**src/rtl/sr_bank_if.sv**
```systemverilog
// Request/acknowledge bundle between two requesters and the SR bank controller.
// Handshake: a requester holds req with op/idx stable until its one-cycle ack;
// the controller samples op/idx only at the grant edge.
interface sr_bank_if #(
    parameter int IW = 2
);
    logic          a_req;
    logic [1:0]    a_op;
    logic [IW-1:0] a_idx;
    logic          a_ack;
    logic          b_req;
    logic [1:0]    b_op;
    logic [IW-1:0] b_idx;
    logic          b_ack;

    modport master (
        output a_req, a_op, a_idx, b_req, b_op, b_idx,
        input  a_ack, b_ack
    );

    modport slave (
        input  a_req, a_op, a_idx, b_req, b_op, b_idx,
        output a_ack, b_ack
    );
endinterface

```
**src/rtl/sr_bank_ctrl.sv**
```systemverilog
// Two-requester, round-robin controller that pulses set/reset strobes into an
// external bank of SR flops and mirrors the commanded cell states on q.
module sr_bank_ctrl #(
    parameter int N     = 4,
    parameter int PULSE = 2,
    parameter int IW    = 2
) (
    input  logic         clk,
    input  logic         rst,
    sr_bank_if.slave     bus,
    output logic [N-1:0] s_out,
    output logic [N-1:0] r_out,
    output logic [N-1:0] q,
    output logic         busy,
    output logic         err,
    output logic [1:0]   state_dbg
);
    localparam logic [1:0] IDLE  = 2'd0;
    localparam logic [1:0] DRIVE = 2'd1;
    localparam logic [1:0] DONE  = 2'd2;

    localparam logic [1:0] OP_NOP = 2'b00;
    localparam logic [1:0] OP_CLR = 2'b01;
    localparam logic [1:0] OP_SET = 2'b10;
    localparam logic [1:0] OP_ILL = 2'b11;

    localparam logic [IW:0] N_L = (IW+1)'(N);

    logic [1:0]    state;
    logic          ptr;      // 0: A holds priority, 1: B holds priority
    logic [3:0]    cnt;
    logic [1:0]    op_r;
    logic [IW-1:0] idx_r;
    logic          id_r;     // 0: A owns the operation, 1: B owns it

    logic          grant_b;
    logic          idx_ok;
    logic          strobe_op;
    logic [N-1:0]  onehot;

    assign grant_b   = bus.b_req && (!bus.a_req || ptr);
    assign idx_ok    = {1'b0, idx_r} < N_L;
    assign strobe_op = idx_ok && (op_r == OP_SET || op_r == OP_CLR);
    assign onehot    = {{(N-1){1'b0}}, 1'b1} << idx_r;

    always_ff @(posedge clk or posedge rst) begin
        if (rst) begin
            state <= IDLE;
            ptr   <= 1'b0;
            cnt   <= 4'd0;
            op_r  <= OP_NOP;
            idx_r <= '0;
            id_r  <= 1'b0;
            q     <= '0;
            err   <= 1'b0;
        end else begin
            case (state)
                IDLE: begin
                    if (bus.a_req || bus.b_req) begin
                        op_r  <= grant_b ? bus.b_op  : bus.a_op;
                        idx_r <= grant_b ? bus.b_idx : bus.a_idx;
                        id_r  <= grant_b;
                        ptr   <= !grant_b;
                        cnt   <= 4'(PULSE - 1);
                        state <= DRIVE;
                    end
                end
                DRIVE: begin
                    // Strobe-less operations leave after a single cycle.
                    if (cnt == 4'd0 || !strobe_op) begin
                        state <= DONE;
                        if (strobe_op)
                            q <= (op_r == OP_SET) ? (q | onehot) : (q & ~onehot);
                        if (op_r == OP_ILL || !idx_ok)
                            err <= 1'b1;
                    end else begin
                        cnt <= cnt - 4'd1;
                    end
                end
                DONE:    state <= IDLE;
                default: state <= IDLE;
            endcase
        end
    end

    // Strobes decode straight from state so a reset drops them at once.
    assign s_out     = (state == DRIVE && strobe_op && op_r == OP_SET) ? onehot : '0;
    assign r_out     = (state == DRIVE && strobe_op && op_r == OP_CLR) ? onehot : '0;
    assign bus.a_ack = (state == DONE) && !id_r;
    assign bus.b_ack = (state == DONE) && id_r;
    assign busy      = (state != IDLE);
    assign state_dbg = state;
endmodule

```
**src/flat_wrapper.sv**
```systemverilog
// flat-port wrapper written by rule: the top's interface ports become plain ports
module sr_bank_ctrl_flat 
#(
    parameter int N     = 4,
    parameter int PULSE = 2,
    parameter int IW    = 2
)
  (clk, rst, s_out, r_out, q, busy, err, state_dbg, bus_a_req, bus_a_op, bus_a_idx, bus_b_req, bus_b_op, bus_b_idx, bus_a_ack, bus_b_ack);
  sr_bank_if #(.IW(IW)) bus_i ();
  input  logic clk;
  input  logic rst;
  output logic [N-1:0] s_out;
  output logic [N-1:0] r_out;
  output logic [N-1:0] q;
  output logic busy;
  output logic err;
  output logic [1:0] state_dbg;
  input wire logic [$bits(bus_i.a_req)-1:0] bus_a_req;
  input wire logic [$bits(bus_i.a_op)-1:0] bus_a_op;
  input wire logic [$bits(bus_i.a_idx)-1:0] bus_a_idx;
  input wire logic [$bits(bus_i.b_req)-1:0] bus_b_req;
  input wire logic [$bits(bus_i.b_op)-1:0] bus_b_op;
  input wire logic [$bits(bus_i.b_idx)-1:0] bus_b_idx;
  output wire logic [$bits(bus_i.a_ack)-1:0] bus_a_ack;
  output wire logic [$bits(bus_i.b_ack)-1:0] bus_b_ack;
  assign bus_i.a_req = bus_a_req;
  assign bus_i.a_op = bus_a_op;
  assign bus_i.a_idx = bus_a_idx;
  assign bus_i.b_req = bus_b_req;
  assign bus_i.b_op = bus_b_op;
  assign bus_i.b_idx = bus_b_idx;
  assign bus_a_ack = bus_i.a_ack;
  assign bus_b_ack = bus_i.b_ack;
  sr_bank_ctrl #(.N(N), .PULSE(PULSE), .IW(IW)) u_core (.clk(clk), .rst(rst), .bus(bus_i), .s_out(s_out), .r_out(r_out), .q(q), .busy(busy), .err(err), .state_dbg(state_dbg));
endmodule
```
**config.mk**
```make
export PLATFORM = ihp-sg13g2
export DESIGN_NAME = sr_bank_ctrl_flat
export DESIGN_NICKNAME = d
export VERILOG_FILES = /design/src/rtl/sr_bank_if.sv /design/src/rtl/sr_bank_ctrl.sv /design/src/flat_wrapper.sv
export SDC_FILE = /design/constraint.sdc
export NUM_CORES = 1
export LEC_CHECK = 0
export BUFFER_PORTS_ARGS = -buffer_cell sg13g2_buf_2
export CAP_MARGIN = 20
export CORE_MARGIN = 20
export CORE_UTILIZATION = 40
export CTS_CLUSTER_DIAMETER = 100
export CTS_CLUSTER_SIZE = 4
export DETAILED_ROUTE_END_ITERATION = 10
export PLACE_DENSITY = 0.65
export SYNTH_ARGS = -nofsm -noshare
export SYNTH_HDL_FRONTEND = slang
export SYNTH_SLANG_ARGS = --single-unit
```
**constraint.sdc**
```tcl
create_clock -name clk -period 0.8 [get_ports clk]
set_input_delay 0.12 -clock clk [delete_from_list [all_inputs] [get_ports clk]]
set_output_delay 0.12 -clock clk [all_outputs]
set_load 0.05 [all_outputs]
```
==> run summary, run 1 <==
## Setup path
• **startpoint of the worst register-to-register path** u_core.state_dbg[0]$_DFFE_PP0P_
• **worst endpoint required time** 0.68 ns
• **Crit Path Max Fanout** 2
• **Worst Setup End Kind** output port
• **CP Launch Type** register
• **critical path class** reg2out
• **CP arrival** 0.93 ns
• **Setup crit start** u_core.state_dbg[0]$_DFFE_PP0P_

## Route
• **vias after detailed routing** 974
• **DRT antenna net count** 0
• **router iterations before antenna repair** 4
• **Routed WL per cell** 22.7 um
• **iteration-0 DRC count of the detailed router** 83
• **vias per inst** 5.63
• **post-route DRC violation count** 0
• **sum of routed wire length over all layers** 3930 um

## Place
• **Cell Count Post-Placement** 159
• **weighted congestion reported at the end of routability-driven placement** 0.539
• **setup slack after placement** -0.0903 ns
• **instance area after placement** 2230 um^2
• **input/output buffers** 29
• **half-perimeter wire length after placement** 2910 um

## STA
• **actual transition at the worst max-transition pin** 0.200 ns
• **final count of hold timing violations** 0
• **setup repair after global routing missed its margin** true
• **post-layout worst setup margin** -0.246 ns
• **post-route clock period utilization** 131%
• **headroom to the max-slew limit** 92.0%
• **worst hold slack** 0.125 ns
• **Achievable Freq** 956 MHz
• **time the final worst path needs with I/O delays and setup** 1.05 ns
• **Max Clock Skew** 0.00671 ns
• **number of max-fanout violations in the final report** 0
• **Final Max Slew Viols** 0
• **Finish-stage setup viols** 28
• **Setup Total Neg Slack** -3.71 ns

## CTS
• **TritonCTS clock tree** built
• **Clock Pin Slew Worst Setup and Hold Paths** 0.06 ns
• **Longest Clk Path Bufs** 2
• **CTS buffer count** 5
• **count of H-tree levels built during CTS** 2
• **source-to-sink clock delay at the later pin of the worst-skew pair** 0.20 ns
• **quantity of hold-fixing buffers added after cts** 0
• **root buffer cell** sg13g2_buf_2
• **Num Clock Sinks** 17

## Power
• **switching power** 1.59 mW
• **switch share** 35.1%
• **proportion of power drawn by the clock network** 7.5%
• **Power Internal** 2.94 mW
• **Flop pwr share** 38.7%
• **part of the total power dissipated in combinational logic** 53.8%
• **leakage dissipation** 104 nW
• **PD cells** 1720 nW/um^2
• **largest voltage drop on the vdd net** 0.0111 V
• **total power draw** 4.53 mW

## Job
• **count of maximum capacitance violations** 0

## Synthesis
• **sequential share of the synthesized area** 49.6%
• **synthesized net count** 118
• **number of cells produced by synthesis** 106
• **most frequently used cell type in the post-synthesis netlist** sg13g2_dfrbpq_1
• **share of the synthesized area in the top cell type** 49.6%
• **count of unique library cells instantiated by Yosys** 24
• **Mapped Area** 1680 um^2
• **top cell type by total area after synthesis** sg13g2_dfrbpq_1
• **Warnings, synthesis** 1
• **list of most frequent post-synthesis cells** 17 x sg13g2_dfrbpq_1, 14 x sg13g2_nand4_1, 12 x sg13g2_o21ai_1
• **top area cells in the synthesized netlist** sg13g2_dfrbpq_1 50%, sg13g2_nand4_1 9.1%, sg13g2_o21ai_1 6.5%
• **Yosys reg bits** 17
• **syn avg cell area** 15.9 um^2
• **Primary FF master, synth** sg13g2_dfrbpq_1

## Worst hold path
• **classification of the worst-slack hold path** in2reg
• **startpoint of the lowest-slack hold path** bus_b_op[0]

## Cells and area
• **number of inserted diodes** 0
• **area occupied by multi-input gates** 855 um^2
• **footprint of the flip-flops and latches** 844 um^2
• **post-layout utilization of the core** 67.9%
• **count of non-filler cells in the finished layout** 173
• **ratio of cells with drive above 1 in the final layout** 46.2%
• **cell area after layout** 2640 um^2
• **layout overhead on the synthesized area** 57.2%
• **nets@finish** 184
• **number of inserted filler cells in the final layout** 180

## Floorplan
• **count of standard-cell rows** 16
• **die height** 105 um
• **overall die area** 11000 um^2
• **Tap Count** 0
• **effective utilization at floorplan** 43.2%
• **placeable core region** 3890 um^2
• **die boundary width** 105 um
• **number of top-level pins** 30

## GRT
• **grt total ovfl** 0
• **wire length of the first global-routing pass** 6070 um
• **initial antenna violation count** 0
• **all-layer global routing usage** 5.26%
• **maximum number of pins on one net before global-route repair** 9
• **via count of the first global-routing pass** 1011

## Outcome
• **failing checks** setup timing
• **outcome** finished with violations

[metal layers]
metal	wire (um)	vias up	track usage, %
Metal1	-	528	-
Metal3	1590	14	7.60
Metal4	86	0	0
Metal5	0	-	0
Metal2	2250	432	14.4
[cell usage in the layout (no fill, tap or decap), types with 2 or more instances in the layout]
master,count
sg13g2_a21oi_1,2
sg13g2_and2_1,3
sg13g2_buf_1,12
sg13g2_buf_2,35
sg13g2_buf_4,3
sg13g2_buf_8,19
sg13g2_dfrbpq_1,11
sg13g2_dfrbpq_2,6
sg13g2_inv_1,6
sg13g2_inv_2,2
sg13g2_mux2_1,4
sg13g2_nand2_1,4
sg13g2_nand2b_1,4
sg13g2_nand3_1,8
sg13g2_nand4_1,14
sg13g2_nor2_1,3
sg13g2_nor2_2,7
sg13g2_nor2b_1,2
sg13g2_nor2b_2,2
sg13g2_nor3_2,4
sg13g2_o21ai_1,12
[worst paths after layout]
path,to,slack (ns),depth (start not counted)
worst max-delay path,r_out[0],-0.25,5
worst min-delay path,u_core.op_r[0]$_DFFE_PP0P_,0.13,3
worst max register to register,u_core.idx_r[1]$_DFFE_PP0P_,-0.14,8
worst min register to register,u_core.err$_DFFE_PP0P_,0.29,1
max in group asynchronous,u_core.cnt[3]$_DFFE_PP0P_,0.42,3
min in group asynchronous,u_core.q[3]$_DFFE_PP0P_,0.17,2
[power groups by stage]
| stage | Combinational, mW | Clock [mW] | Sequential, mW |
|---|---|---|---|
| final | 2.44 | 0.342 | 1.75 |
| after global routing | 2.59 | 0.388 | 1.79 |
| after CTS | 2.25 | 0.352 | 1.75 |
| after detailed placement | 1.82 | 0 | 1.76 |
| after global placement | 1.79 | 0 | 1.75 |
| after floorplan | 1.05 | 0 | 1.92 |
[flip-flops by register name, summed over array words and instances (netlist names)]
register	cells
u_core.cnt	4
u_core.err	1
u_core.q	4
u_core.idx_r	2
u_core.ptr	1
u_core.state_dbg	2
u_core.id_r	1
u_core.op_r	2
[cells by family after synthesis]
kind of cell / after synthesis / synth area share [%]
DFF: 17 / 49.6
AOI/OAI and AO/OA: 15 / 8.21
and+or+nand+nor: 59 / 33.2
muxes: 4 / 4.32
buffers and inverters: 10 / 3.89
xor gates and xnor gates: 1 / 0.864
[critical path, cell delays in order (launching register included)]
cell,delay [ns]
sg13g2_dfrbpq_2,0.19
sg13g2_nor2b_2,0.11
sg13g2_nand3b_1,0.10
sg13g2_buf_1,0.09
sg13g2_nor3_2,0.11
sg13g2_buf_8,0.12
[final cells by class]
type,instances,share of cell area (%)
multi-input cells,79,32.3
clock inverters,3,0.618
clock buffers,5,1.72
repair buffers,64,32.2
inverters,5,1.17
flip-flops and latches,17,31.9
[what timing repair did]
item                       4_1_cts  5_1_grt
setup buffers                    6        0
hold endpoints to repair         0        0
pin swaps                       12        7
setup endpoints to repair       28       29
resized for setup               43        5
(Power assumes the default switching activity.)
==> inputs of run 2 (changes only) <==
- ABC_AREA: not set -> 1
- PLACE_DENSITY: 0.65 -> 0.68
==> run 2 against run 1 <==
Effect of this change: the run still ends with setup timing unresolved; cell area increased by 1.4%; non-clock buffer count is 2 higher; critical path type is now reg2reg; via count rose by 5.3%; core utilization is 1.5 points higher; clock power down 4%; final cell count grew 10%; sequential share of layout area decreased by 0.43 points.
==> run summary, run 2 <==
## Route
• **vias after detailed routing** 1026, +5.3%
• **Routed WL per cell** 21.2 um, -6.4%
• **Routed Metal4 length** 181 um, +110%
• **post-route DRC violation count** 0, unchanged
• **iteration-0 DRC count of the detailed router** 36, -57%
• **router iterations before antenna repair** 4, unchanged
• **DRT antenna net count** 0, unchanged
• **Metal2 layer wirelength in the final routing** 2250 um, -0.27%
• **vias per inst** 5.37, -4.6%
• **Metal3 wire length** 1630 um, +2.5%
• **sum of routed wire length over all layers** 4050 um, +3.3%

## Floorplan
• **die height** 104 um, -0.40%
• **count of standard-cell rows** 16, unchanged
• **number of top-level pins** 30, unchanged
• **effective utilization at floorplan** 43.0%, -0.24 points
• **placeable core region** 3860 um^2, -0.75%
• **die boundary width** 104 um, -0.40%
• **overall die area** 10900 um^2, -0.80%
• **Tap Count** 0, unchanged

## Synthesis
• **top cell type by total area after synthesis** sg13g2_dfrbpq_1
• **top area cells in the synthesized netlist** sg13g2_dfrbpq_1 50%, sg13g2_nand2_1 15%, sg13g2_nand3_1 7.7%
• **combinational family with the most area after synthesis** simple AND/OR/NAND/NOR gates
• **xor and xnor fraction of the mapped netlist area** 0.875%, +0.011 points
• **sequential share of the synthesized area** 50.2%, +0.65 points
• **mux share of post-synthesis cell area** 0%, -4.3 points
• **Mapped Area** 1660 um^2, -1.3%
• **Warnings, synthesis** 1, unchanged
• **number of cells produced by synthesis** 118, +11%
• **Yosys reg bits** 17, unchanged
• **Simple-Gate Fraction of Synth Area** 37.7%, +4.6 points
• **most frequently used cell type in the post-synthesis netlist** sg13g2_nand2_1
• **share of the synthesized area in the top cell type** 50.2%, +0.65 points
• **syn avg cell area** 14.1 um^2, -11%
• **synthesized net count** 130, +10%
• **list of most frequent post-synthesis cells** 35 x sg13g2_nand2_1, 17 x sg13g2_dfrbpq_1, 14 x sg13g2_nand3_1
• **complex-gate fraction of the synthesized area** 5.69%, -2.5 points
• **count of unique library cells instantiated by Yosys** 19, -21%
• **Primary FF master, synth** sg13g2_dfrbpq_1

## Cells and area
• **largest registers** u_core.cnt x4, u_core.q x4
• **nets@finish** 202, +9.8%
• **number of inserted diodes** 0, unchanged
• **most frequent cells in the layout** 32 x sg13g2_buf_2, 24 x sg13g2_nand2_1, 20 x sg13g2_buf_1
• **cell area after layout** 2680 um^2, +1.4%
• **layout overhead on the synthesized area** 61.5%
• **most common library cell in the layout ignoring fill and taps** sg13g2_buf_2
• **number of inserted filler cells in the final layout** 177, -1.7%
• **ratio of cells with drive above 1 in the final layout** 50.8%, +4.5 points

## Place
• **input/output buffers** 29, unchanged
• **half-perimeter wire length after placement** 2860 um, -1.6%
• **instance area after placement** 2160 um^2, -2.8%
• **setup slack after placement** -0.0621 ns, +0.0283 ns
• **weighted congestion reported at the end of routability-driven placement** 0.526, -2.4%

## Power
• **leakage dissipation** 102 nW, -2.6%
• **largest voltage drop on the vdd net** 0.0147 V, +33%
• **PD cells** 1780 nW/um^2, +3.7%
• **total power draw** 4.77 mW, +5.1%

## STA
• **final count of hold timing violations** 0, unchanged
• **setup repair after global routing missed its margin** true
• **post-layout worst setup margin** -0.217 ns, +0.0297 ns
• **Achievable Freq** 984 MHz, +2.9%
• **worst hold slack** 0.126 ns, +0.00110 ns
• **headroom to the max-slew limit** 92.0%, about the same
• **Finish-stage setup viols** 28, unchanged
• **Final Max Slew Viols** 0, unchanged
• **time the final worst path needs with I/O delays and setup** 1.02 ns, -0.0297 ns
• **Max Clock Skew** 0.00960 ns, +0.00289 ns
• **number of max-fanout violations in the final report** 0, unchanged
• **Setup Total Neg Slack** -4.63 ns, -0.925 ns
• **actual transition at the worst max-transition pin** 0.201 ns, +0.00115 ns
• **post-route clock period utilization** 127%, -3.7 points

## Setup path
• **depth of the most critical reg-to-reg path** 8, unchanged
• **CP Launch Type** register
• **Worst Setup End Kind** register
• **critical path class** reg2reg
• **Crit Path Max Fanout** 7, +5
• **CP arrival** 1.10 ns, +0.17 ns
• **worst endpoint required time** 0.88 ns, +0.20 ns

## CTS
• **Num Clock Sinks** 17, unchanged
• **TritonCTS clock tree** built
• **quantity of hold-fixing buffers added after cts** 0, unchanged
• **CTS buffer count** 5, unchanged
• **source-to-sink clock delay at the later pin of the worst-skew pair** 0.19 ns, about the same
• **Longest Clk Path Bufs** 2, unchanged
• **root buffer cell** sg13g2_buf_2
• **count of H-tree levels built during CTS** 2, unchanged
• **Clock Pin Slew Worst Setup and Hold Paths** 0.06 ns, about the same

## GRT
• **wire length of the first global-routing pass** 6030 um, -0.71%
• **via count of the first global-routing pass** 1000, -1.1%
• **grt total ovfl** 0, unchanged
• **initial antenna violation count** 0, unchanged
• **maximum number of pins on one net before global-route repair** 9, unchanged
• **all-layer global routing usage** 5.19%, -0.070 points

## Job
• **count of maximum capacitance violations** 0, unchanged

## Outcome
• **outcome** finished with violations
• **failing checks** setup timing

## Worst hold path
• **classification of the worst-slack hold path** in2reg
• **depth of the worst hold-timing path** 3, unchanged

run 2: stage by stage:
step           cells  utilization [%]
3_5_place_dp     171             56.1
6_report         191             69.4
2_1_floorplan    118                -
4_1_cts          191             65.6
5_1_grt          191             69.4
3_3_place_gp     171             56.1
run 2: layout make-up:
cell class / count / area (um^2) / share of cell area (%)
clock buffer: 5 / 45.4 / 1.69
multi-input combinational: 86 / 847 / 31.6
clock inverter: 3 / 16.3 / 0.610
sequential: 17 / 844 / 31.5
inverter: 14 / 92.5 / 3.46
timing repair buffer: 66 / 833 / 31.1
run 2: final timing paths:
| path | slack (ns) | startpoint | end |
|---|---|---|---|
| max | -0.22 | u_core.state_dbg[1]$_DFFE_PP0P_ | u_core.cnt[1]$_DFFE_PP0P_ |
| min | 0.13 | bus_a_idx[1] | u_core.idx_r[1]$_DFFE_PP0P_ |
| max reg2reg | -0.22 | u_core.state_dbg[1]$_DFFE_PP0P_ | u_core.cnt[1]$_DFFE_PP0P_ |
| min reg2reg | 0.29 | u_core.err$_DFFE_PP0P_ | u_core.err$_DFFE_PP0P_ |
| max in group asynchronous | 0.32 | rst | u_core.q[2]$_DFFE_PP0P_ |
| min in group asynchronous | 0.21 | rst | u_core.cnt[2]$_DFFE_PP0P_ |
run 2: worst max-delay path: stages, from the launching register on:
cell	delay, ns
sg13g2_dfrbpq_2	0.22
sg13g2_buf_1	0.09
sg13g2_buf_2	0.10
sg13g2_nor2_2	0.05
sg13g2_o21ai_1	0.06
sg13g2_buf_2	0.16
sg13g2_nand2_2	0.12
sg13g2_nand2_1	0.06
sg13g2_nand2_1	0.06
run 2: what timing repair did:
item | CTS | global route
setup buffers | 13 | 6
gates resized for setup | 34 | 34
gates cloned | 0 | 0
endpoints found under the setup margin | 27 | 30
pin swaps | 5 | 23
run 2: power breakdown:
part           switching (mW)  internal, mW
clock network           0.193         0.135
logic                    1.37          1.23
registers               0.178          1.67
total                    1.74          3.03
run 2: cells by family (layout without fill, tap and decap cells):
group / Yosys count / count (layout)
and+or+nand+nor: 76 / 76
AOI/OAI and AO/OA: 9 / 9
xor gates and xnor gates: 1 / 1
buffers and inverters: 15 / 88
DFF: 17 / 17
run 2: per-layer routing:
layer   GRT usage, %  vias up  share of wire, %
Metal1             -      532                 -
Metal2          13.9      460                55
Metal3          7.74       34                40
Metal4             0        0               4.5
Metal5             0        -                 0
